Note: the PDK is modified. The flow below ran on ASAP7 with modified .lib files, in which the cells' delays, pin capacitances and power were randomly rescaled. The results are therefore not those of the original ASAP7. The other PDK files (.lef, .gds, wire RC) are unchanged.

`src/rtl/sdio_cmd_response_tx.sv`:
```
`default_nettype none
// ============================================================================
// Module   : sdio_cmd_response_tx
// Purpose  : Serialises a 38-bit SDIO response payload onto the CMD line as a
//            48-bit card-to-host frame (start, transmission, index, argument,
//            CRC7, end), honouring the Ncr gap and reporting busy status.
// Options  : define SDIO_RESP_PREAMBLE_EN to drive one idle-high cycle with the
//            line enabled immediately before the start bit.
// Revision : 1.0 - initial release
// ============================================================================
module sdio_cmd_response_tx #(
  parameter int NCR_CYCLES  = 2,
  parameter int R4_CRC_ONES = 1
) (
  input  logic        clock,
  input  logic        reset,
  input  logic [37:0] write_data,
  input  logic        write_data_strobe,
  output logic        cmd_out,
  output logic        cmd_oe,
  output logic        send_command_in_progress,
  output logic        response_dropped
);

  typedef enum logic [1:0] {
    S_IDLE     = 2'd0,
    S_WAIT_NCR = 2'd1,
    S_PRE      = 2'd2,
    S_SEND     = 2'd3
  } state_t;

  localparam logic [5:0] c_ncr_load = 6'(NCR_CYCLES - 1);
  localparam logic [5:0] c_start_idx = 6'd47;

  state_t      r_state;
  logic [5:0]  r_wait_cnt;
  logic [5:0]  r_bit_cnt;
  logic [37:0] r_shift;
  logic [6:0]  r_crc;
  logic        r_r4;

  logic [5:0]  w_next_idx;
  logic [2:0]  w_crc_sel;
  logic [6:0]  w_crc_tx;
  logic        w_next_bit;
  logic        w_shift_en;
  logic        w_crc_en;

  // One serial step of CRC7 (x^7 + x^3 + 1).
  function automatic logic [6:0] crc7_step(input logic [6:0] crc, input logic bit_in);
    logic fb;
    fb = bit_in ^ crc[6];
    return {crc[5:0], 1'b0} ^ (fb ? 7'h09 : 7'h00);
  endfunction

  assign w_next_idx = r_bit_cnt - 6'd1;
  assign w_crc_sel  = w_next_idx[2:0] - 3'd1;
  // R4 responses carry an all-ones CRC field instead of a real CRC.
  assign w_crc_tx   = r_r4 ? 7'h7F : r_crc;

  // Select the value of the next frame bit from its position in the frame.
  always_comb begin
    w_next_bit = 1'b1;
    w_shift_en = 1'b0;
    w_crc_en   = 1'b0;
    if (w_next_idx >= 6'd46) begin
      w_next_bit = 1'b0;
      w_crc_en   = 1'b1;
    end else if (w_next_idx >= 6'd8) begin
      w_next_bit = r_shift[37];
      w_shift_en = 1'b1;
      w_crc_en   = 1'b1;
    end else if (w_next_idx >= 6'd1) begin
      w_next_bit = w_crc_tx[w_crc_sel];
    end
  end

  // Response FSM with registered line outputs.
  always_ff @(posedge clock or posedge reset) begin
    if (reset) begin
      r_state                  <= S_IDLE;
      r_wait_cnt               <= 6'd0;
      r_bit_cnt                <= 6'd0;
      r_shift                  <= 38'd0;
      r_crc                    <= 7'd0;
      r_r4                     <= 1'b0;
      cmd_out                  <= 1'b1;
      cmd_oe                   <= 1'b0;
      send_command_in_progress <= 1'b0;
      response_dropped         <= 1'b0;
    end else begin
      // Any strobe outside IDLE (including the return-to-IDLE edge) is lost.
      response_dropped <= write_data_strobe && (r_state != S_IDLE);
      case (r_state)
        S_IDLE: begin
          if (write_data_strobe) begin
            r_shift                  <= write_data;
            r_r4                     <= (R4_CRC_ONES != 0) && (write_data[37:32] == 6'h3F);
            r_crc                    <= 7'd0;
            r_wait_cnt               <= c_ncr_load;
            send_command_in_progress <= 1'b1;
            r_state                  <= S_WAIT_NCR;
          end
        end
        S_WAIT_NCR: begin
          cmd_oe  <= 1'b0;
          cmd_out <= 1'b1;
          if (r_wait_cnt != 6'd0) begin
            r_wait_cnt <= r_wait_cnt - 6'd1;
          end else begin
`ifdef SDIO_RESP_PREAMBLE_EN
            cmd_oe  <= 1'b1;
            r_state <= S_PRE;
`else
            cmd_oe    <= 1'b1;
            cmd_out   <= 1'b0;
            r_bit_cnt <= c_start_idx;
            r_crc     <= crc7_step(r_crc, 1'b0);
            r_state   <= S_SEND;
`endif
          end
        end
`ifdef SDIO_RESP_PREAMBLE_EN
        S_PRE: begin
          cmd_oe    <= 1'b1;
          cmd_out   <= 1'b0;
          r_bit_cnt <= c_start_idx;
          r_crc     <= crc7_step(r_crc, 1'b0);
          r_state   <= S_SEND;
        end
`endif
        S_SEND: begin
          if (r_bit_cnt == 6'd0) begin
            cmd_oe                   <= 1'b0;
            cmd_out                  <= 1'b1;
            send_command_in_progress <= 1'b0;
            r_state                  <= S_IDLE;
          end else begin
            cmd_out   <= w_next_bit;
            r_bit_cnt <= w_next_idx;
            if (w_shift_en) r_shift <= {r_shift[36:0], 1'b0};
            if (w_crc_en)   r_crc   <= crc7_step(r_crc, w_next_bit);
          end
        end
        default: begin
          r_state <= S_IDLE;
        end
      endcase
    end
  end

endmodule
`default_nettype wire

```
`config.mk`:
```
export PLATFORM = asap7
export DESIGN_NAME = sdio_cmd_response_tx
export DESIGN_NICKNAME = d
export VERILOG_FILES = /design/src/rtl/sdio_cmd_response_tx.sv
export SDC_FILE = /design/constraint.sdc
export NUM_CORES = 1
export LEC_CHECK = 0
export CAP_MARGIN = 5
export CORE_ASPECT_RATIO = 1.75
export CORE_MARGIN = 1.2
export CORE_UTILIZATION = 60
export CORNER = TC
export CTS_BUF_LIST = BUFx4_ASAP7_75t_R BUFx8_ASAP7_75t_R BUFx16f_ASAP7_75t_R
export DETAILED_ROUTE_END_ITERATION = 10
export DONT_BUFFER_PORTS = 1
export HOLD_SLACK_MARGIN = 2.0
export PLACE_DENSITY = 0.9
export SLEW_MARGIN = 30
export SYNTH_ARGS = -nofsm -noshare
export SYNTH_HDL_FRONTEND = slang
export SYNTH_SLANG_ARGS = --single-unit
export TC_NLDM_LIB_FILES = /design/modified/asap7sc7p5t_AO_RVT_TT_nldm_211120.lib /design/modified/asap7sc7p5t_INVBUF_RVT_TT_nldm_220122.lib /design/modified/asap7sc7p5t_OA_RVT_TT_nldm_211120.lib /design/modified/asap7sc7p5t_SIMPLE_RVT_TT_nldm_211120.lib /design/modified/asap7sc7p5t_SEQ_RVT_TT_nldm_220123.lib
```
`constraint.sdc`:
```
# times in ps, capacitances in fF
create_clock -name clock -period 340 [get_ports clock]
set_input_delay 68 -clock clock [delete_from_list [all_inputs] [get_ports clock]]
set_output_delay 68 -clock clock [all_outputs]
set_load 1 [all_outputs]
```
`asap7_excerpts/config.mk`:
```
# From asap7/config.mk (excerpt)
# The design's config.mk overrides what is set with ?=.
export DONT_USE_CELLS          = *x1p*_ASAP7* *xp*_ASAP7*
export DONT_USE_CELLS          += SDF* ICG*
export MIN_ROUTING_LAYER       ?= M2
export MIN_CLK_ROUTING_LAYER   ?= M4
export MAX_ROUTING_LAYER       ?= M7
```
`asap7_excerpts/tech.lef`:
```
# From asap7/lef/asap7_tech_1x_201209.lef (excerpt)
LAYER M1
  TYPE ROUTING ;
  DIRECTION VERTICAL ;
  PITCH 0.036 ;
  WIDTH 0.018 ;
END M1
LAYER M2
  TYPE ROUTING ;
  DIRECTION HORIZONTAL ;
  WIDTH 0.018 ;
  PITCH 0.045 0.036 ;
END M2
LAYER M3
  TYPE ROUTING ;
  DIRECTION VERTICAL ;
  PITCH 0.036 ;
  WIDTH 0.018 ;
END M3
LAYER M4
  TYPE ROUTING ;
  DIRECTION HORIZONTAL ;
  PITCH 0.048 ;
  WIDTH 0.024 ;
END M4
LAYER M5
  TYPE ROUTING ;
  DIRECTION VERTICAL ;
  PITCH 0.048 ;
  WIDTH 0.024 ;
END M5
LAYER M6
  TYPE ROUTING ;
  DIRECTION HORIZONTAL ;
  PITCH 0.064 ;
  WIDTH 0.032 ;
END M6
LAYER M7
  TYPE ROUTING ;
  DIRECTION VERTICAL ;
  PITCH 0.064 ;
  WIDTH 0.032 ;
  TYPE ROUTING ;
  DIRECTION VERTICAL ;
END M7
# From asap7/lef/asap7sc7p5t_28_R_1x_220121a.lef (excerpt)
SITE asap7sc7p5t
  CLASS CORE ;
  SIZE 0.054 BY 0.270 ;
END asap7sc7p5t
```
`asap7_excerpts/setRC.tcl`:
```
# From asap7/setRC.tcl (excerpt)
# kohm/um and fF/um, for estimates until the routed wires are extracted.
set_layer_rc -layer M2 -resistance 4.62311E-02 -capacitance 1.84542E-01
set_layer_rc -layer M3 -resistance 3.63251E-02 -capacitance 1.53955E-01
set_layer_rc -layer M4 -resistance 2.03083E-02 -capacitance 1.89434E-01
set_layer_rc -layer M5 -resistance 1.93005E-02 -capacitance 1.71593E-01
set_layer_rc -layer M6 -resistance 1.18619E-02 -capacitance 1.76146E-01
set_layer_rc -layer M7 -resistance 1.25311E-02 -capacitance 1.47030E-01
set_wire_rc -signal -resistance 3.23151E-02 -capacitance 1.73323E-01
set_wire_rc -clock -resistance 5.13971E-02 -capacitance 1.44549E-01
```
`asap7_excerpts/modified/cells.lib`:
```
/* modified .lib: these are not the original PDK's values */
/* An excerpt, not the whole library; the values are the modified ones that the flow read. It holds,
   for a selection of cell families, the type with the most instances after synthesis (run 1). Some
   cells of the worst setup path after layout (run 1) are included. Delay tables are given for some
   arcs of that path, cut to the rows and columns near its slews and loads. Where several tables fit
   an arc's edges, the slowest sets its delay; tables that set no delay on this path are left out.
   Further tables are examples, with their first few index points only. Units and nominal
   conditions, the same in each file, are given once. Everything else is left out. */
/* /design/modified/asap7sc7p5t_AO_RVT_TT_nldm_211120.lib (modified) */
library (asap7sc7p5t_AO_RVT_TT_nldm_211120) {
  delay_model : table_lookup;
  capacitive_load_unit (1,ff);
  leakage_power_unit : "1pW";
  time_unit : "1ps";
  voltage_unit : "1V";
  nom_voltage : 0.7;
  lu_table_template (delay_template_7x7_x1) {
    variable_1 : input_net_transition;
    variable_2 : total_output_net_capacitance;
  }
  power_lut_template (power_template_7x7_x1) {
    variable_1 : input_transition_time;
    variable_2 : total_output_net_capacitance;
  }
  cell (AOI21x1_ASAP7_75t_R) {
    area : 0.11664;
    leakage_power () {
      value : 99.028;
    }
    pin (Y) {
      direction : output;
      function : "(!A1 * !B) + (!A2 * !B)";
      timing () {
        related_pin : "B";
        timing_sense : negative_unate;
        timing_type : combinational;
        when : "(A1 * !A2)";
        cell_rise (delay_template_7x7_x1) {
          index_1 ("5, 10, 20, 40");
          index_2 ("0.36, 0.72");
          values ( \
            "7.12961, 8.32364", \
            "8.34681, 9.52082", \
            "10.5925, 12.0533", \
            "13.6385, 15.5277" \
          );
        }
      }
      internal_power () {
        related_pin : "B";
        when : "(!A1 * !A2)";
        rise_power (power_template_7x7_x1) {
          index_1 ("5, 10");
          index_2 ("0.36, 0.72, 1.44");
          values ( \
            "0.289169, 0.293669, 0.299159", \
            "0.28262, 0.288216, 0.293279" \
          );
        }
      }
    }
    pin (A1) {
      direction : input;
      capacitance : 0.789889;
    }
    pin (A2) {
      direction : input;
      capacitance : 0.683935;
    }
    pin (B) {
      direction : input;
      capacitance : 0.805403;
    }
  }
}
/* /design/modified/asap7sc7p5t_INVBUF_RVT_TT_nldm_220122.lib (modified) */
library (asap7sc7p5t_INVBUF_RVT_TT_nldm_211120) {
  lu_table_template (delay_template_7x7_x1) {
    variable_1 : input_net_transition;
    variable_2 : total_output_net_capacitance;
  }
  cell (BUFx2_ASAP7_75t_R) {
    area : 0.0729;
    leakage_power () {
      value : 212.825;
    }
    pin (Y) {
      direction : output;
      function : "A";
    }
    pin (A) {
      direction : input;
      capacitance : 0.368653;
    }
  }
  cell (BUFx6f_ASAP7_75t_R) {
    area : 0.1458;
    pin (Y) {
      direction : output;
      function : "A";
      timing () {
        related_pin : "A";
        timing_sense : positive_unate;
        timing_type : combinational;
        cell_fall (delay_template_7x7_x1) {
          index_1 ("10, 20");
          index_2 ("5.76, 11.52, 23.04");
          values ( \
            "15.949, 18.9629, 24.3401", \
            "18.7831, 21.7974, 27.1618" \
          );
        }
      }
    }
    pin (A) {
      direction : input;
      capacitance : 0.82998;
    }
  }
  cell (INVx1_ASAP7_75t_R) {
    area : 0.04374;
    leakage_power () {
      value : 65.9949;
    }
    pin (Y) {
      direction : output;
      function : "!A";
      timing () {
        related_pin : "A";
        timing_sense : negative_unate;
        timing_type : combinational;
        cell_rise (delay_template_7x7_x1) {
          index_1 ("5, 10");
          index_2 ("0.72, 1.44");
          values ( \
            "5.24943, 7.47935", \
            "6.61151, 8.82808" \
          );
        }
      }
    }
    pin (A) {
      direction : input;
      capacitance : 0.619928;
    }
  }
}
/* /design/modified/asap7sc7p5t_OA_RVT_TT_nldm_211120.lib (modified) */
library (asap7sc7p5t_OA_RVT_TT_nldm_211120) {
  lu_table_template (delay_template_7x7_x1) {
    variable_1 : input_net_transition;
    variable_2 : total_output_net_capacitance;
  }
  power_lut_template (power_template_7x7_x1) {
    variable_1 : input_transition_time;
    variable_2 : total_output_net_capacitance;
  }
  cell (OA211x2_ASAP7_75t_R) {
    area : 0.11664;
    leakage_power () {
      value : 215.487;
    }
    pin (Y) {
      direction : output;
      function : "(A1 * B * C) + (A2 * B * C)";
      timing () {
        related_pin : "A2";
        timing_sense : positive_unate;
        timing_type : combinational;
        cell_rise (delay_template_7x7_x1) {
          index_1 ("20, 40");
          index_2 ("1.44, 2.88");
          values ( \
            "27.8913, 31.7683", \
            "33.1156, 36.9407" \
          );
        }
      }
      internal_power () {
        related_pin : "C";
        when : "(!A1 * A2 * B)";
        rise_power (power_template_7x7_x1) {
          index_1 ("5, 10, 20");
          index_2 ("1.44, 2.88, 5.76");
          values ( \
            "0.255431, 0.263822, 0.274541", \
            "0.252756, 0.261335, 0.272791", \
            "0.250851, 0.258772, 0.269539" \
          );
        }
      }
    }
    pin (A1) {
      direction : input;
      capacitance : 0.502735;
    }
    pin (A2) {
      direction : input;
      capacitance : 0.532415;
    }
    pin (B) {
      direction : input;
      capacitance : 0.405626;
    }
    pin (C) {
      direction : input;
      capacitance : 0.416588;
    }
  }
  cell (OAI21x1_ASAP7_75t_R) {
    area : 0.11664;
    pin (Y) {
      direction : output;
      function : "(!A1 * !A2) + (!B)";
      timing () {
        related_pin : "A1";
        timing_sense : negative_unate;
        timing_type : combinational;
        cell_fall (delay_template_7x7_x1) {
          index_1 ("5, 10");
          index_2 ("0.72, 1.44, 2.88");
          values ( \
            "7.11073, 9.1011, 12.9675", \
            "8.16739, 10.1831, 14.0868" \
          );
        }
      }
    }
    pin (A1) {
      direction : input;
      capacitance : 1.14577;
    }
    pin (A2) {
      direction : input;
      capacitance : 0.981072;
    }
    pin (B) {
      direction : input;
      capacitance : 1.28821;
    }
  }
}
/* /design/modified/asap7sc7p5t_SIMPLE_RVT_TT_nldm_211120.lib (modified) */
library (asap7sc7p5t_SIMPLE_RVT_TT_nldm_211120) {
  lu_table_template (delay_template_7x7_x1) {
    variable_1 : input_net_transition;
    variable_2 : total_output_net_capacitance;
  }
  cell (AND3x1_ASAP7_75t_R) {
    area : 0.08748;
    leakage_power () {
      value : 77.5852;
    }
    pin (Y) {
      direction : output;
      function : "(A * B * C)";
      timing () {
        related_pin : "A";
        timing_sense : positive_unate;
        timing_type : combinational;
        cell_rise (delay_template_7x7_x1) {
          index_1 ("40, 80");
          index_2 ("2.88, 5.76");
          values ( \
            "25.6112, 32.9506", \
            "29.7344, 37.2198" \
          );
        }
      }
    }
    pin (A) {
      direction : input;
      capacitance : 0.406931;
    }
    pin (B) {
      direction : input;
      capacitance : 0.38158;
    }
    pin (C) {
      direction : input;
      capacitance : 0.38108;
    }
  }
  cell (NAND2x1_ASAP7_75t_R) {
    area : 0.08748;
    leakage_power () {
      value : 131.379;
    }
    pin (Y) {
      direction : output;
      function : "(!A) + (!B)";
      timing () {
        related_pin : "A";
        timing_sense : negative_unate;
        timing_type : combinational;
        cell_rise (delay_template_7x7_x1) {
          index_1 ("5, 10");
          index_2 ("0.72, 1.44");
          values ( \
            "7.78283, 10.006", \
            "9.06937, 11.3655" \
          );
        }
      }
    }
    pin (A) {
      direction : input;
      capacitance : 0.81195;
    }
    pin (B) {
      direction : input;
      capacitance : 0.812071;
    }
  }
  cell (NOR2x1_ASAP7_75t_R) {
    area : 0.08748;
    leakage_power () {
      value : 104.22;
    }
    pin (Y) {
      direction : output;
      function : "(!A * !B)";
      timing () {
        related_pin : "A";
        timing_sense : negative_unate;
        timing_type : combinational;
        cell_rise (delay_template_7x7_x1) {
          index_1 ("5, 10");
          index_2 ("0.72, 1.44, 2.88");
          values ( \
            "7.02708, 9.15136, 13.3362", \
            "8.16553, 10.3066, 14.5132" \
          );
        }
      }
    }
    pin (A) {
      direction : input;
      capacitance : 0.841142;
    }
    pin (B) {
      direction : input;
      capacitance : 0.854431;
    }
  }
  cell (OR2x2_ASAP7_75t_R) {
    area : 0.08748;
    leakage_power () {
      value : 157.695;
    }
    pin (Y) {
      direction : output;
      function : "(A) + (B)";
      timing () {
        related_pin : "B";
        timing_sense : positive_unate;
        timing_type : combinational;
        cell_rise (delay_template_7x7_x1) {
          index_1 ("5, 10, 20");
          index_2 ("1.44, 2.88");
          values ( \
            "12.8758, 15.3216", \
            "14.099, 16.5878", \
            "16.5113, 18.9345" \
          );
        }
      }
    }
    pin (A) {
      direction : input;
      capacitance : 0.354702;
    }
    pin (B) {
      direction : input;
      capacitance : 0.364535;
    }
  }
  cell (TIEHIx1_ASAP7_75t_R) {
    area : 0.04374;
    leakage_power () {
      value : 0.648856;
    }
    pin (H) {
      direction : output;
      function : "1";
    }
  }
  cell (XNOR2x2_ASAP7_75t_R) {
    area : 0.16038;
    leakage_power () {
      value : 333.517;
    }
    pin (Y) {
      direction : output;
      function : "(A * B) + (!A * !B)";
      timing () {
        related_pin : "A";
        timing_sense : positive_unate;
        timing_type : combinational;
        when : "B";
        cell_rise (delay_template_7x7_x1) {
          index_1 ("5, 10, 20");
          index_2 ("1.44, 2.88, 5.76");
          values ( \
            "12.9596, 15.1467, 18.9027", \
            "13.6429, 15.8297, 19.5864", \
            "14.9733, 17.1529, 20.8957" \
          );
        }
      }
    }
    pin (A) {
      direction : input;
      capacitance : 0.933749;
    }
    pin (B) {
      direction : input;
      capacitance : 0.902734;
    }
  }
}
/* /design/modified/asap7sc7p5t_SEQ_RVT_TT_nldm_220123.lib (modified) */
library (asap7sc7p5t_SEQ_RVT_TT_nldm_220123) {
  lu_table_template (delay_template_7x7) {
    variable_1 : input_net_transition;
    variable_2 : total_output_net_capacitance;
  }
  power_lut_template (passive_power_template_7x1) {
    variable_1 : input_transition_time;
  }
  cell (DFFASRHQNx1_ASAP7_75t_R) {
    area : 0.37908;
    leakage_power () {
      value : 424.176;
    }
    pin (QN) {
      direction : output;
      function : "IQN";
      timing () {
        related_pin : "CLK";
        timing_sense : non_unate;
        timing_type : rising_edge;
        cell_rise (delay_template_7x7) {
          index_1 ("10, 20");
          index_2 ("2.88, 5.76, 11.52, 23.04");
          values ( \
            "57.3881, 69.521, 90.4006, 129.963", \
            "60.2808, 72.4094, 93.3066, 132.735" \
          );
        }
      }
    }
    pin (CLK) {
      direction : input;
      capacitance : 0.374948;
      internal_power () {
        when : "(!D * !RESETN * !SETN * !QN)";
        rise_power (passive_power_template_7x1) {
          index_1 ("5, 10");
          values ( \
            "0.344448, 0.340699" \
          );
        }
      }
    }
    pin (D) {
      direction : input;
      capacitance : 0.45496;
    }
    pin (RESETN) {
      direction : input;
      capacitance : 0.59923;
    }
    pin (SETN) {
      direction : input;
      capacitance : 0.874355;
    }
    ff (IQN,IQNN) {
      clear : "!SETN";
      clocked_on : "CLK";
      next_state : "!D";
      preset : "!RESETN";
    }
  }
}
```
(results with the modified .lib)
## Cells and area after synthesis (run 1), for the excerpt's cell types

Instances and area:

| cell | number | area (µm²) |
|---|---|---|
| DFFASRHQNx1 | 64 | 24.261 |
| NAND2x1 | 46 | 4.024 |
| AOI21x1 | 41 | 4.782 |
| OA211x2 | 40 | 4.666 |
| BUFx2 | 23 | 1.677 |
| INVx1 | 19 | 0.831 |
| OAI21x1 | 8 | 0.933 |
| AND3x1 | 6 | 0.525 |
| NOR2x1 | 6 | 0.525 |
| OR2x2 | 6 | 0.525 |
| BUFx6f | 5 | 0.729 |
| XNOR2x2 | 3 | 0.481 |
| TIEHIx1 | 1 | 0.044 |
| types not in the excerpt (19) | 56 | 6.328 |
| all cells | 324 | 50.330 |

## Slew, load and delay along the final worst setup path (run 1)

With extracted wires. A load is pins plus wire; the timer also models wire resistance, so a delay can differ from the table's value at that load.

| start of the path | value |
|---|---|
| path type | reg-to-reg |
| launch clock arrival | 44.4 ps |

Arc by arc:

| cell | timing arc | edges | input wire delay (ps) | slew at the input (ps) | output load (fF) | arc delay (ps) | arrival at the output (ps) |
|---|---|---|---|---|---|---|---|
| DFFASRHQNx1 | CLK -> QN | rise -> rise | 0.0 | 14.6 | 7.90 | 78.2 | 122.6 |
| AND3x1 | A -> Y | rise -> rise | 0.7 | 72.4 | 5.42 | 35.1 | 158.5 |
| OA211x2 | A2 -> Y | rise -> rise | 0.9 | 34.7 | 2.21 | 33.7 | 193.1 |
| OR2x2 | B -> Y | rise -> rise | 0.1 | 17.2 | 2.01 | 16.7 | 209.9 |
| OAI21x1 | A1 -> Y | rise -> fall | 0.3 | 9.9 | 0.90 | 8.6 | 218.8 |
| BUFx6f | A -> Y | fall -> fall | 0.1 | 15.1 | 20.77 | 20.4 | 239.3 |
| OA211x2 | B -> Y | fall -> fall | 8.8 | 37.0 | 1.20 | 42.7 | 290.7 |
| AOI21x1 | B -> Y | fall -> rise | 0.2 | 13.5 | 0.71 | 10.4 | 301.3 |

| end of the path | value |
|---|---|
| arrival time | 301.3 ps |
| required time | 369.2 ps |
| setup slack | 67.9 ps |

(results with the modified .lib)
==> impl_metrics.csv, run 1 <==
group,metric,value,unit
status,status,"finished, final reports clean",
worst_setup_path,setup.worst_path.start,"r_bit_cnt[0]",
routing,antenna_left,0,
clock_tree,cts_resized,0,
cells_and_area,fin_nets,412,
placed_design,gp_congestion,0.538,
worst_setup_path,critPathMostFrequentCell,"OA211x2",
synth,yosysSeqAreaShare,0.482,
power_and_ir_drop,ir_drop,1.78,mV
clock_tree,cts_tree,"done",
clock_tree,cts_setup_buffers,0,
routing,routed_wl,871,um
synth,ys.warnings.count,1,
power_and_ir_drop,leakage,56.0,nW
sta,finalMaxSlewViolations,0,
sta,rsz0062_at_grt,"no",
synth,ys_seq_elements,64,
sta,slew_headroom,0.618,
synth,synthDominantCellAreaShare,0.482,
worst_setup_path,cpPeakStageDelay,78,ps
cells_and_area,syn2layout_area_growth,9.30,%
grt,overflow,0,
clock_tree,hold_buffers,0,
clock_tree,clock_latency,45,ps
die,dieArea,135,um2
cells_and_area,drive_above_1_share,0.213,
sta,setup_viol,0,
placed_design,io_buffers,0,
worst_setup_path,timing.rr.start,"r_bit_cnt[0]",
worst_setup_path,path_max_fanout,37,
clock_tree,cts_root_buf,"BUFx4",
worst_setup_path,slowest_stage,"DFFASRHQNx1",
cells_and_area,mostFrequentLayoutCells,"64 x DFFASRHQNx1, 64 x TIEHIx1, 46 x NAND2x1",
synth,synth_area,50.3,um2
routing,firstDrtPassIters,4,
flow_run,cap_violations,0,
clock_tree,clockBufferDepth,2,
min_path,hp-start,"write_data_strobe",
synth,synth_cells,324,
sta,hold_viol_final,0,
cells_and_area,fillCellCount,412,
sta,layout_min_cycle_time,272,ps
die,pin_count,45,
worst_setup_path,crit_chain,"AND3x1, OA211x2, OR2x2, OAI21x1, BUFx6f, OA211x2, AOI21x1",
worst_setup_path,crit_required,369,ps
die,die_width,9.32,um
worst_setup_path,cp-end-kind,"flip-flop",
clock_tree,htree_levels,3,
synth,async_flop_share,1.00,
synth,post-synth-top-area-cell,"DFFASRHQNx1",
clock_tree,numCtsBuffers,9,
routing,vias_per_cell,7.03,
die,start_util,0.618,
cells_and_area,final_core_util,0.675,
cells_and_area,regArea,24.3,um2
routing,drc,0,
routing,route.vias.total,3263,
die,die_h,14.5,um
worst_setup_path,arrival,301,ps
sta,tightest_slew,122,ps
worst_setup_path,start_kind,"flip-flop",
power_and_ir_drop,power.density,6940,mW/mm2
die,rows,44,
routing,wl_per_cell,1.88,um
sta,finalCritPeriodShare,0.800,
placed_design,hpwlAfterDp,650,um
cells_and_area,multi_input_area,22.2,um2
sta,clock_skew,2.77,ps
grt,grt_usage,0.0824,
grt,grt_pass1_wl,1430,um
synth,synth_top_flop_cell,"DFFASRHQNx1",
sta,finalSetupTns,0,ps
grt,grt_pass1_vias,3019,
clock_tree,clkSlewWorstSetupHoldPaths,16,ps
routing,drt_iter0_drc,67,
synth,synthTopCellsByArea,"DFFASRHQNx1 48%, AOI21x1 9.5%, OA211x2 9.3%",
worst_setup_path,crit_type,"flip-flop to flip-flop",
grt,grt_max_degree,44,
cells_and_area,n_antenna_cell,0,
min_path,holdCritPathClass,"primary input to flip-flop",
synth,ys_types,32,
sta,timing.fmax,3680,MHz
clock_tree,clock_sinks,64,
die,core,81.5,um2
synth,synth.avg_cell_area,0.155,um2
[path summary, 6_finish.rpt]
check                                        end  slack (ps)  cells past startpoint
worst max-delay path                 r_shift[27]          68                      7
worst min-delay path            response_dropped          23                      1
worst max register to register       r_shift[27]          68                      7
worst min register to register       r_shift[35]          46                      1
max in group asynchronous            r_shift[27]         227                      2
min in group asynchronous       response_dropped          34                      1
[stage by stage]
step / setup WS [ps] / power (mW) / cells / area (um2) / hold WS (ps)
2_1_floorplan: 109 / 0.244 / 387 / 53.1 / 43.2
3_3_place_gp: 83.7 / 0.245 / 448 / 53.4 / 45.0
3_5_place_dp: 74.5 / 0.245 / 448 / 53.4 / 45.4
4_1_cts: 74.6 / 0.383 / 464 / 55.0 / 22.7
5_1_grt: 64.1 / 0.391 / 464 / 55.0 / 20.2
6_report: 67.9 / 0.382 / 464 / 55.0 / 22.8
[cells in the mapped netlist, types with 2 or more instances]
cell type	count
AND4x1	4
BUFx6f	5
AND2x2	3
AOI211x1	2
AOI21x1	41
XNOR2x2	3
BUFx2	23
AO21x1	15
OA21x2	6
DFFASRHQNx1	64
INVx1	19
OR4x1	2
AND3x1	6
NOR2x1	6
OA211x2	40
OAI22x1	8
OR3x1	4
OAI21x1	8
BUFx4	2
NAND2x1	46
OR2x2	6
[power by group]
group	internal [mW]	switching [mW]	leakage, nW	total (mW)
Combinational	0.00391	0.00972	34.9	0.0137
Sequential	0.226	0.0000461	18.1	0.226
Clock	0.0782	0.0635	3.04	0.142
Total	0.308	0.0733	56.0	0.382
[cell families (layout without fill, tap and decap cells)]
family | Yosys count | after routing | synth area share
simple gates | 80 | 80 | 0.143
flops | 64 | 64 | 0.482
compound gates | 124 | 124 | 0.285
other cells | 1 | 64 | 0.000869
xor+xnor | 4 | 4 | 0.0127
buf+inv | 51 | 40 | 0.0765
[critical path, delay by kind of cell (launching register included)]
family	cells	cell delay, ps
flip-flops	1	78
AO/OA/AOI/OAI	4	95
AND/OR/NAND/NOR	2	52
buffers and inverters	1	20
[sequential cells by signal (all words and copies together) (netlist names)]
| register | count |
|---|---|
| cmd_oe | 1 |
| cmd_out | 1 |
| r_bit_cnt | 6 |
| r_crc | 7 |
| r_r4 | 1 |
| r_shift | 38 |
| r_state | 2 |
| r_wait_cnt | 6 |
| response_dropped | 1 |
| send_command_in_progress | 1 |
[final cells by class]
| type | count | share of cell area |
|---|---|---|
| multi-input cells | 208 | 0.403 |
| tie cells | 64 | 0.0509 |
| clock inverters | 4 | 0.00371 |
| inverters | 19 | 0.0151 |
| flip-flops and latches | 64 | 0.441 |
| clock buffers | 12 | 0.0262 |
| repair buffers | 5 | 0.0133 |
| well taps | 88 | 0.0466 |
[per-layer routing]
metal / track usage / vias to the layer above / wire (um)
M7: 0 / - / 0
M6: 0 / 0 / 0
M5: 0.0533 / 0 / 72
M4: 0.0229 / 46 / 75
M3: 0.172 / 225 / 469
M2: 0.157 / 1832 / 253
M1: - / 1160 / -
No activity file was read; power rests on OpenSTA's default activity.
==> inputs of run 2 (changes only) <==
Settings changed: CORE_UTILIZATION 60 to 57.
Clock period 340 ps to 226 ps, I/O delays scaled along.
(results with the modified .lib)
==> impl_metrics.csv, run 2 (synthesis gave the netlist of run 1 again) <==
group,metric,value,unit
routing,drc,0,
routing,firstDrtPassIters,4,
clock_tree,clkSlewWorstSetupHoldPaths,16,ps
placed_design,io_buffers,0,
flow_run,cap_violations,0,
sta,rsz0062_at_grt,"yes",
placed_design,hpwlAfterDp,672,um
cells_and_area,fin_area,57.6,um2
status,status,"finished, final reports clean",
die,core,85.3,um2
die,dieArea,141,um2
die,die_h,14.8,um
cells_and_area,fin_nets,432,
worst_setup_path,crit_type,"flip-flop to flip-flop",
sta,setup_viol,0,
power_and_ir_drop,leakage,67.1,nW
cells_and_area,largest_reg_flops,38,
power_and_ir_drop,p_total,549,uW
cells_and_area,top_register,"r_shift",
min_path,holdCritPathClass,"primary input to async pin",
power_and_ir_drop,pwr-share-comb,0.039,
clock_tree,htree_levels,3,
die,pin_count,45,
worst_setup_path,path_max_fanout,22,
grt,grt_usage,0.0804,
grt,grt_pass1_wl,1450,um
clock_tree,cts_resized,0,
routing,route.vias.total,3336,
die,die_width,9.50,um
sta,finalMaxSlewViolations,0,
power_and_ir_drop,swShare,0.204,
sta,hold_viol_final,0,
placed_design,gp_congestion,0.533,
power_and_ir_drop,p_clk_frac,0.341,
placed_design,placed_area,55.8,um2
grt,overflow,0,
clock_tree,cts_tree,"done",
worst_setup_path,start_kind,"flip-flop",
routing,antenna_left,0,
sta,tightest_slew,95.1,ps
sta,timing.fmax,4460,MHz
grt,grt_pass1_vias,3149,
routing,vias_per_cell,6.86,
sta,clock_skew,2.73,ps
grt,grt_max_degree,49,
power_and_ir_drop,seq_power_share,0.620,
routing,routed_wl,902,um
routing,drt_iter0_drc,27,
cells_and_area,syn2layout_area_growth,14.4,%
die,start_util,0.590,
power_and_ir_drop,switching_power,112,uW
worst_setup_path,arrival,254,ps
clock_tree,clockBufferDepth,2,
clock_tree,clock_sinks,64,
sta,finalCritPeriodShare,0.993,
clock_tree,cts_root_buf,"BUFx4",
clock_tree,clock_latency,46,ps
cells_and_area,drive_above_1_share,0.250,
cells_and_area,n_antenna_cell,0,
cells_and_area,largestRegisters,"r_shift x38, r_crc x7",
power_and_ir_drop,ir_drop,2.52,mV
clock_tree,numCtsBuffers,9,
power_and_ir_drop,power.density,9530,mW/mm2
die,rows,45,
routing,wl_per_cell,1.86,um
cells_and_area,mostFrequentLayoutCells,"64 x DFFASRHQNx1, 64 x TIEHIx1, 46 x NAND2x1",
worst_setup_path,cp-end-kind,"flip-flop",
worst_setup_path,crit_required,255,ps
sta,layout_min_cycle_time,224,ps
power_and_ir_drop,internal_power,437,uW
sta,slew_headroom,0.703,
-- run 2: final cells by class --
class	count	area (um2)
Clock inverter	5	0.262
Inverter	19	0.831
Fill cell	424	27.7
Tie cell	64	2.80
Tap cell	90	2.62
Sequential cell	64	24.3
Clock buffer	11	1.12
Timing Repair Buffer	25	3.50
Multi-Input combinational cell	208	22.2
-- run 2: final timing paths --
check	start	end	slack, ps	cells after the start
setup / recovery	r_bit_cnt[1]	r_shift[20]	2	7
hold / removal	reset	r_wait_cnt[5]	5	1
setup reg to reg	r_bit_cnt[1]	r_shift[20]	2	7
hold reg to reg	r_shift[14]	r_shift[14]	45	1
max in group asynchronous	reset	r_crc[2]	150	2
min in group clock	write_data[32]	r_r4	8	2
-- run 2: metal layers --
metal,vias up,GRT usage,wire [um]
M7,-,0,0
M4,44,0.0281,71
M2,1883,0.153,263
M1,1200,-,-
M5,0,0.0414,61
M6,0,0,0
M3,209,0.169,505
-- run 2: what timing repair did --
item,CTS,global route
endpoints found under the setup margin,0,32
hold buffers,1,1
setup buffers,0,2
hold endpoints to repair,2,1
-- run 2: power groups by stage --
| stage | registers [mW] | clock network, mW | logic, mW |
|---|---|---|---|
| final | 0.340 | 0.187 | 0.0213 |
| after global routing | 0.340 | 0.199 | 0.0233 |
| after CTS | 0.340 | 0.190 | 0.0206 |
| after detailed placement | 0.348 | 0 | 0.0201 |
| after global placement | 0.348 | 0 | 0.0200 |
| after floorplan | 0.349 | 0 | 0.0175 |
-- run 2: stage by stage --
stage	util	hold slack, ps	instances	TNS, ps	setup WS, ps
final	0.675	4.89	486	0	1.68
after floorplan	-	43.2	387	-110	-3.68
after detailed placement	0.654	45.6	466	0	0.540
after global routing	0.675	3.60	486	-3.23	-1.67
after global placement	0.654	45.0	466	0	2.19
after CTS	0.671	2.28	483	0	1.65
-- run 2: critical path: stages (launching register included) --
cell and delay [ps]:
DFFASRHQNx1 61, AND3x1 21, OA211x2 27, OR2x2 16, OAI21x1 11, BUFx6f 20, OA211x2 37, AOI21x1 9
==> inputs of run 3 (changes only) <==
Settings changed: RECOVER_POWER set to 25.
(results with the modified .lib)
==> impl_metrics.csv, run 3 (synthesis gave the netlist of run 1 again) <==
group,metric,value,unit
status,status,"finished, final reports clean",
sta,setup_viol,0,
power_and_ir_drop,ir_drop,2.52,mV
routing,drc,0,
worst_setup_path,crit_type,"flip-flop to flip-flop",
cells_and_area,drive_above_1_share,0.250,
sta,hold_viol_final,0,
placed_design,io_buffers,0,
routing,wl_m4,72,um
routing,m3WireLength,505,um
grt,grt_pass1_wl,1450,um
sta,clock_skew,2.73,ps
routing,wl_per_cell,1.86,um
placed_design,gp_congestion,0.533,
cells_and_area,n_antenna_cell,0,
flow_run,cap_violations,0,
sta,rsz0062_at_grt,"yes",
clock_tree,htree_levels,3,
die,die_h,14.8,um
power_and_ir_drop,internal_power,436,uW
clock_tree,cts_root_buf,"BUFx4",
cells_and_area,top_register,"r_shift",
power_and_ir_drop,power.density,9540,mW/mm2
placed_design,hpwlAfterDp,672,um
grt,overflow,0,
worst_setup_path,start_kind,"flip-flop",
worst_setup_path,critPathMostFrequentCell,"OA211x2",
power_and_ir_drop,p_clk_frac,0.341,
die,dieArea,141,um2
worst_setup_path,crit_required,255,ps
die,rows,45,
grt,grt_max_degree,49,
clock_tree,clock_latency,46,ps
die,pin_count,45,
power_and_ir_drop,seq_power_share,0.620,
cells_and_area,syn2layout_area_growth,14.3,%
power_and_ir_drop,leakage,66.9,nW
worst_setup_path,slowest_stage,"DFFASRHQNx1",
sta,slew_headroom,0.541,
routing,firstDrtPassIters,4,
worst_setup_path,arrival,254,ps
cells_and_area,largest_reg_flops,38,
routing,wl_m2,263,um
worst_setup_path,path_max_fanout,22,
clock_tree,cts_resized,0,
routing,antenna_left,0,
sta,finalMaxSlewViolations,0,
power_and_ir_drop,swShare,0.204,
routing,route.vias.total,3331,
clock_tree,clock_sinks,64,
placed_design,placed_area,55.8,um2
power_and_ir_drop,switching_power,112,uW
sta,layout_min_cycle_time,224,ps
die,start_util,0.590,
routing,vias_per_cell,6.85,
clock_tree,clockBufferDepth,2,
worst_setup_path,critical_path_buf_inv_count,1,
worst_setup_path,rrSetupSlack,2,ps
cells_and_area,fin_area,57.5,um2
routing,routed_wl,903,um
sta,finalCritPeriodShare,0.993,
worst_setup_path,crit_chain,"AND3x1, OA211x2, OR2x2, OAI21x1, BUFx6f, OA211x2, AOI21x1",
grt,grt_usage,0.0804,
clock_tree,cts_tree,"done",
power_and_ir_drop,pwr-share-comb,0.038,
sta,finalSetupTns,0,ps
clock_tree,numCtsBuffers,9,
routing,highest_layer,"M5",
grt,grt_pass1_vias,3149,
worst_setup_path,cp-end-kind,"flip-flop",
clock_tree,clkSlewWorstSetupHoldPaths,16,ps
routing,drt_iter0_drc,27,
worst_setup_path,cpPeakStageDelay,61,ps
min_path,holdCritPathClass,"primary input to async pin",
cells_and_area,mostFrequentLayoutCells,"64 x DFFASRHQNx1, 64 x TIEHIx1, 46 x NAND2x1",
sta,tightest_slew,147,ps
die,die_width,9.50,um
cells_and_area,fin_nets,432,
sta,timing.fmax,4460,MHz
worst_setup_path,critical-path-top-delay-family,"compound AO/OA/AOI/OAI gates",
cells_and_area,largestRegisters,"r_shift x38, r_crc x7",
die,core,85.3,um2
run 3: cell count changes in the layout (fill, tap and decap cells not counted):
cell	delta
BUFx6f	-1
BUFx2	+1
run 3: layout make-up:
class	count	area [um2]
Multi-Input combinational cell	208	22.2
Inverter	19	0.831
Clock inverter	5	0.262
Tie cell	64	2.80
Timing Repair Buffer	25	3.43
Tap cell	90	2.62
Sequential cell	64	24.3
Clock buffer	11	1.12
Fill cell	424	27.8
run 3: final timing paths:
check                                      to  cells past startpoint            from
worst max-delay path              r_shift[20]                      7    r_bit_cnt[1]
worst min-delay path            r_wait_cnt[5]                      1           reset
worst max register to register    r_shift[20]                      7    r_bit_cnt[1]
worst min register to register    r_shift[14]                      1     r_shift[14]
max in group asynchronous            r_crc[2]                      2           reset
min in group clock                       r_r4                      2  write_data[32]
run 3: stage by stage:
stage	utilization	hold WS (ps)	total power, mW	cells	setup slack (ps)
6_report	0.674	3.95	0.549	486	1.68
5_1_grt	0.674	2.74	0.562	486	-1.67
4_1_cts	0.671	2.28	0.551	483	1.65
3_5_place_dp	0.654	45.6	0.369	466	0.540
3_3_place_gp	0.654	45.0	0.368	466	2.19
2_1_floorplan	-	43.2	0.367	387	-3.68
run 3: what timing repair did:
| action | in CTS | in global routing |
|---|---|---|
| endpoints found under the setup margin | 0 | 32 |
| setup buffers | 0 | 2 |
| endpoints found under the hold margin | 2 | 1 |
| hold buffers | 1 | 1 |
run 3: power by group through the flow:
stage	registers, mW	logic [mW]	clock network (mW)
6_report	0.340	0.0209	0.187
5_1_grt	0.340	0.0229	0.199
4_1_cts	0.340	0.0206	0.190
3_5_place_dp	0.348	0.0201	0
3_3_place_gp	0.348	0.0200	0
2_1_floorplan	0.349	0.0175	0
run 3: worst register-to-register path, stage by stage, from the launching register on:
cell and delay [ps]:
DFFASRHQNx1 61, AND3x1 21, OA211x2 27, OR2x2 16, OAI21x1 11, BUFx6f 20, OA211x2 43, AOI21x1 10
run 3: per-layer routing:
metal / track usage / vias up
M7: 0 / -
M6: 0 / 0
M5: 0.0414 / 0
M4: 0.0281 / 44
M3: 0.169 / 207
M2: 0.153 / 1880
M1: - / 1200
